**config.mk**
```make
export PLATFORM = ihp-sg13g2
export DESIGN_NAME = audio_dac_tx
export DESIGN_NICKNAME = d
export VERILOG_FILES = /design/src/rtl/audio_dac_tx.sv
export SDC_FILE = /design/constraint.sdc
export NUM_CORES = 1
export LEC_CHECK = 0
export BUFFER_PORTS_ARGS = -buffer_cell sg13g2_buf_4
export CORE_MARGIN = 24
export CORE_UTILIZATION = 60
export DETAILED_ROUTE_END_ITERATION = 16
export PLACE_DENSITY = 0.87
export SYNTH_ARGS = -nofsm -noshare
export SYNTH_HDL_FRONTEND = slang
export SYNTH_SLANG_ARGS = --single-unit
```
**constraint.sdc**
```tcl
create_clock -name clk_clk -period 3.17 [get_ports clk_clk]
set_clock_uncertainty 0.05 [all_clocks]
set_input_delay 0.4755 -clock clk_clk [delete_from_list [all_inputs] [get_ports clk_clk]]
set_output_delay 0.4755 -clock clk_clk [all_outputs]
set_load 0.01 [all_outputs]
```
**src/rtl/audio_dac_tx.sv**
```systemverilog
// I2S DAC transmitter: buffers stereo pairs in a small FIFO and shifts them out
// MSB-first on DACDAT, timed by codec-driven BCLK/DACLRCK synchronized into clk_clk.
module audio_dac_tx #(
    parameter int DATA_WIDTH = 16,
    parameter int FIFO_DEPTH = 4
) (
    input  logic                          clk_clk,
    input  logic                          reset_reset,
    input  logic                          audio_interface_BCLK,
    input  logic                          audio_interface_DACLRCK,
    output logic                          audio_interface_DACDAT,
    input  logic [DATA_WIDTH-1:0]         sink_data_left,
    input  logic [DATA_WIDTH-1:0]         sink_data_right,
    input  logic                          sink_valid,
    output logic                          sink_ready,
    output logic                          underrun,
    output logic [$clog2(FIFO_DEPTH):0]   fifo_level,
    output logic [1:0]                    dbg_state
);

    localparam int AW = $clog2(FIFO_DEPTH);
    localparam int CW = $clog2(DATA_WIDTH);

    typedef enum logic [1:0] {
        ST_ALIGN = 2'd0,
        ST_LOAD  = 2'd1,
        ST_SHIFT = 2'd2,
        ST_PAD   = 2'd3
    } state_t;

    // Sink handshake: a pair transfers on any rising clk_clk edge where
    // sink_valid && sink_ready; sink_valid may not depend on sink_ready.
    logic [2:0]              bclk_sync_q;
    logic [1:0]              lrck_sync_q;
    logic                    lrck_prev_q;
    state_t                  state_q, state_d;
    logic                    chan_q, chan_d;
    logic [DATA_WIDTH-1:0]   hold_left_q, hold_left_d;
    logic [DATA_WIDTH-1:0]   hold_right_q, hold_right_d;
    logic [DATA_WIDTH-1:0]   shift_q, shift_d;
    logic [CW-1:0]           bitcnt_q, bitcnt_d;
    logic                    dacdat_q, dacdat_d;
    logic                    underrun_q, underrun_d;
    logic [AW:0]             wr_ptr_q, rd_ptr_q;
    logic [2*DATA_WIDTH-1:0] mem_q [FIFO_DEPTH];

    logic                    bclk_fall, lrck_now, lrck_edge, left_start;
    logic                    empty, full, push, pop;
    logic [AW:0]             level;
    logic [2*DATA_WIDTH-1:0] head;
    logic [DATA_WIDTH-1:0]   word;

    assign bclk_fall  = bclk_sync_q[2] & ~bclk_sync_q[1];
    assign lrck_now   = lrck_sync_q[1];
    assign lrck_edge  = bclk_fall && (lrck_now != lrck_prev_q);
    assign left_start = lrck_edge && !lrck_now;

    assign level      = wr_ptr_q - rd_ptr_q;
    assign empty      = (level == '0);
    assign full       = (level == (AW+1)'(FIFO_DEPTH));
    assign sink_ready = !full && !reset_reset;
    assign push       = sink_valid && sink_ready;
    assign head       = mem_q[rd_ptr_q[AW-1:0]];
    assign word       = chan_q ? hold_right_q : hold_left_q;

    assign audio_interface_DACDAT = dacdat_q;
    assign underrun               = underrun_q;
    assign fifo_level             = level;
    assign dbg_state              = state_q;

    always_comb begin
        state_d      = state_q;
        chan_d       = chan_q;
        hold_left_d  = hold_left_q;
        hold_right_d = hold_right_q;
        shift_d      = shift_q;
        bitcnt_d     = bitcnt_q;
        dacdat_d     = dacdat_q;
        underrun_d   = 1'b0;
        pop          = 1'b0;
        if (bclk_fall) begin
            // A channel start preempts whatever is in flight; ALIGN waits for a left start only.
            if ((state_q == ST_ALIGN) ? left_start : lrck_edge) begin
                state_d  = ST_LOAD;
                dacdat_d = 1'b0;
                chan_d   = lrck_now;
                if (!lrck_now) begin
                    if (empty) begin
                        hold_left_d  = '0;
                        hold_right_d = '0;
                        underrun_d   = 1'b1;
                    end else begin
                        pop          = 1'b1;
                        hold_left_d  = head[2*DATA_WIDTH-1:DATA_WIDTH];
                        hold_right_d = head[DATA_WIDTH-1:0];
                    end
                end
            end else begin
                case (state_q)
                    ST_LOAD: begin
                        shift_d  = word;
                        dacdat_d = word[DATA_WIDTH-1];
                        bitcnt_d = CW'(DATA_WIDTH-1);
                        state_d  = ST_SHIFT;
                    end
                    ST_SHIFT: begin
                        if (bitcnt_q == '0) begin
                            dacdat_d = 1'b0;
                            state_d  = ST_PAD;
                        end else begin
                            shift_d  = {shift_q[DATA_WIDTH-2:0], 1'b0};
                            dacdat_d = shift_q[DATA_WIDTH-2];
                            bitcnt_d = bitcnt_q - CW'(1);
                        end
                    end
                    default: dacdat_d = 1'b0;
                endcase
            end
        end
    end

    always_ff @(posedge clk_clk) begin
        if (reset_reset) begin
            bclk_sync_q  <= '0;
            lrck_sync_q  <= '0;
            lrck_prev_q  <= 1'b0;
            state_q      <= ST_ALIGN;
            chan_q       <= 1'b0;
            hold_left_q  <= '0;
            hold_right_q <= '0;
            shift_q      <= '0;
            bitcnt_q     <= '0;
            dacdat_q     <= 1'b0;
            underrun_q   <= 1'b0;
            wr_ptr_q     <= '0;
            rd_ptr_q     <= '0;
        end else begin
            bclk_sync_q  <= {bclk_sync_q[1:0], audio_interface_BCLK};
            lrck_sync_q  <= {lrck_sync_q[0], audio_interface_DACLRCK};
            if (bclk_fall) begin
                lrck_prev_q <= lrck_now;
            end
            state_q      <= state_d;
            chan_q       <= chan_d;
            hold_left_q  <= hold_left_d;
            hold_right_q <= hold_right_d;
            shift_q      <= shift_d;
            bitcnt_q     <= bitcnt_d;
            dacdat_q     <= dacdat_d;
            underrun_q   <= underrun_d;
            if (push) begin
                wr_ptr_q <= wr_ptr_q + (AW+1)'(1);
            end
            if (pop) begin
                rd_ptr_q <= rd_ptr_q + (AW+1)'(1);
            end
        end
    end

    // Storage needs no reset: emptiness is defined purely by the pointers.
    always_ff @(posedge clk_clk) begin
        if (push) begin
            mem_q[wr_ptr_q[AW-1:0]] <= {sink_data_left, sink_data_right};
        end
    end

endmodule

```
==> metrics.cfg <==
[synthesis]
ys_warn_count = 1
syn-mean-instance-area_um2 = 24.13
syn-cell-area_um2 = 16580
syn-instance-count = 687
synth_seq_area_share_pct = 58.51
postSynthRegisterBits = 198
netlist-cell-type-count = 34

[job]
maxCapViolCount = 0

[finish]
finish.instance_area_um2 = 19680
area.growth.synth_to_final_pct = 18.73
layout.filler_cells = 1081
num-nets-final = 1021
final_layout_size_suffix_gt1_share_pct = 10.22
num_antenna_cells = 0

[sta]
min_period_over_period_pct = 56.90
worst_hold_slack_ns = 0.2077
fin_setup_tns_ns = 0
final_count_of_negative_setup_slack_endpoints = 0
maxClockFrequency_ghz = 0.5544
finalMaxSlewViolations = 0
grt_setup_unrepaired = no
timing.slew.headroom_pct = 75.78
timing.final.hold_violations = 0
fanout_violations = 1
post-route-min-period_ns = 1.804
worst_slew_pin_slew_ns = 0.6073

[placed_design]
port_buf_inserts = 44
place_area_um2 = 18150
globalplace.congestion = 0.4659
dp_hpwl_um = 18750

[setup_path]
critPathKind = flip-flop to flip-flop
worst_ep_arrival_time_ns = 2.01
worstPathRequired_ns = 3.37
maximum_net_fanout_on_the_critical_path = 8
critPathCaptureType = flip-flop
timing.critical_path.from_type = flip-flop

[route]
route.final.wire_length_um = 26250
wl_metal4_um = 515
dr_total_vias = 5611
drt_iter0_markers = 330
drc = 0
route.antenna.remaining_nets = 0
avgRoutedWirePerCell_um = 26.56
detailedRoute.firstPassIterationCount = 4
wirelength_metal2_um = 14430
vias_per_cell = 5.679
wl_metal3_um = 11300

[global_routing]
grt_max_degree = 17
global_route.usage.total_pct = 7.797
antenna_found_initial = 0
grt_overflow_total = 0
grt_pass1_vias = 5973
global_route_wire_length_before_repair_um = 41040

[floorplanning]
tapcell.inserted = 0
die_y_um = 214.2
dieWidth_um = 214.2
floorplan.die_area_um2 = 45890
i_o_pin_cnt = 45
starting_density_of_the_core_pct = 61.41
coreArea_um2 = 26990
row_count = 43

[status]
status = complete, but fails checks
violations = fanout limit

[clocking]
worst_skew_pair.late_latency_ns = 0.38
clockRootBuffer = sg13g2_buf_8
clk_transition_reported_paths_ns = 0.03
post_cts_resize_count = 0
clk_path_buf_depth = 3
cts_inserted_buffers = 49
htree_levels = 5
number_of_buffers_inserted_for_hold_repair_after_clock_tree_synthesis = 0
cts_post_setup_buffers_inserted = 0
cts_tree = built
cts_sinks = 198

[power]
cellPowerDensity_nw_per_um2 = 341.5
p_leak_nw = 603.3
vdd_ir_drop_max_uv = 3817

[worst_hold_path]
min-delay-path-class = input port to flip-flop

==> final cells by class <==
cell class	count	area (µm²)	area share, %
Sequential cell	198	9700	49.28
Clock inverter	6	32.66	0.1659
Multi-Input combinational cell	395	5732	29.12
Timing Repair Buffer	100	1049	5.328
Tie cell	198	1437	7.301
Inverter	42	228.6	1.162
Clock buffer	49	1504	7.642
==> worst max-delay path, cell delays in order, from the launching register on <==
cell	delay, ns
sg13g2_dfrbpq_1	0.24
sg13g2_xnor2_1	0.19
sg13g2_nor2b_2	0.21
sg13g2_a21oi_2	0.11
sg13g2_nand2_2	0.12
sg13g2_buf_1	0.26
sg13g2_buf_1	0.28
sg13g2_mux2_1	0.22
==> per-layer routing <==
metal,part of all wire [%],global-route usage (%),up-vias
Metal2,55,19.76,2503
Metal1,-,-,3012
Metal5,0,0,-
Metal4,2.0,0,0
Metal3,43,12.23,96
==> cells by family (layout without fill, tap and decap cells) <==
| kind of cell | after synthesis | in the layout | share of synthesized area [%] |
|---|---|---|---|
| compound gates | 94 | 94 | 5.662 |
| xor+xnor | 9 | 9 | 0.7881 |
| buf+inv | 93 | 197 | 6.874 |
| flops | 198 | 198 | 58.51 |
| mux | 161 | 161 | 21.47 |
| other cells | 1 | 198 | 0.04378 |
| simple gates | 131 | 131 | 6.644 |
==> cells in the mapped netlist <==
cell type | instances | area [µm²]
sg13g2_a221oi_1 | 2 | 29.03
sg13g2_nand4_1 | 3 | 32.66
sg13g2_nor2b_1 | 23 | 208.7
sg13g2_a21oi_1 | 50 | 453.6
sg13g2_nor3_1 | 7 | 63.50
sg13g2_buf_4 | 6 | 87.09
sg13g2_nand3_1 | 7 | 63.50
sg13g2_buf_16 | 1 | 45.36
sg13g2_nand2_1 | 40 | 290.3
sg13g2_nand2b_1 | 5 | 45.36
sg13g2_xor2_1 | 4 | 58.06
sg13g2_buf_2 | 6 | 54.43
sg13g2_mux2_1 | 129 | 2341
sg13g2_xnor2_1 | 5 | 72.58
sg13g2_nor2_1 | 30 | 217.7
sg13g2_dlygate4sd2_1 | 1 | 14.52
sg13g2_a22oi_1 | 34 | 368.9
sg13g2_or2_1 | 1 | 9.072
sg13g2_nor2b_2 | 1 | 12.70
sg13g2_nand3b_1 | 4 | 50.80
sg13g2_a21oi_2 | 2 | 29.03
sg13g2_a21o_1 | 1 | 12.70
sg13g2_nor2_2 | 1 | 10.89
sg13g2_and2_1 | 2 | 18.14
sg13g2_mux4_1 | 32 | 1219
sg13g2_inv_1 | 42 | 228.6
sg13g2_buf_1 | 10 | 72.58
sg13g2_nand2_2 | 2 | 21.77
sg13g2_o21ai_1 | 5 | 45.36
sg13g2_nor4_1 | 4 | 43.55
sg13g2_tiehi | 1 | 7.258
sg13g2_and3_1 | 1 | 12.70
sg13g2_buf_8 | 27 | 636.9
sg13g2_dfrbpq_1 | 198 | 9700
==> through the flow <==
stage | power [mW] | cells | util (%) | worst slack [ns]
6_report | 6.722 | 988 | 72.91 | 1.366
5_1_grt | 6.918 | 988 | 72.91 | 1.230
4_1_cts | 6.743 | 988 | 72.91 | 1.340
3_5_place_dp | 4.490 | 933 | 67.22 | 1.176
3_3_place_gp | 4.466 | 933 | 67.22 | 1.209
2_1_floorplan | 4.355 | 884 | - | 1.841
==> worst paths after layout <==
kind	depth (start not counted)	to	slack, ns	start
worst max register to register	7	mem_q[0][17]	1.37	rd_ptr_q[1]
worst min register to register	1	bclk_sync_q[1]	0.21	bclk_sync_q[0]
worst max-delay path	7	mem_q[0][17]	1.37	rd_ptr_q[1]
worst min-delay path	2	lrck_sync_q[0]	0.21	audio_interface_DACLRCK
==> cell usage in the layout (no fill, tap or decap), drive strengths merged, types with 31 or more instances in the layout <==
master    n
dfrbpq  198
inv      48
tiehi   198
a22oi    34
nor2     31
mux4     32
nand2    42
buf     149
a21oi    52
mux2    129
==> power breakdown <==
part / switching [mW] / internal (mW) / total, mW
combinational: 0.152 / 0.288 / 0.441
sequential: 0.137 / 3.89 / 4.03
clock: 0.749 / 1.50 / 2.25
==> sequential cells by signal, summed over array words and instances, names as in the netlist, named ones only <==
signal                  count
mem_q                     128
hold_left_q                16
hold_right_q               16
shift_q                    15
bitcnt_q                    4
bclk_sync_q                 3
rd_ptr_q                    3
wr_ptr_q                    3
dbg_state                   2
lrck_sync_q                 2
audio_interface_DACDAT      1
chan_q                      1
lrck_prev_q                 1
underrun                    1
Note: power is estimated with default switching activity, not from simulation.
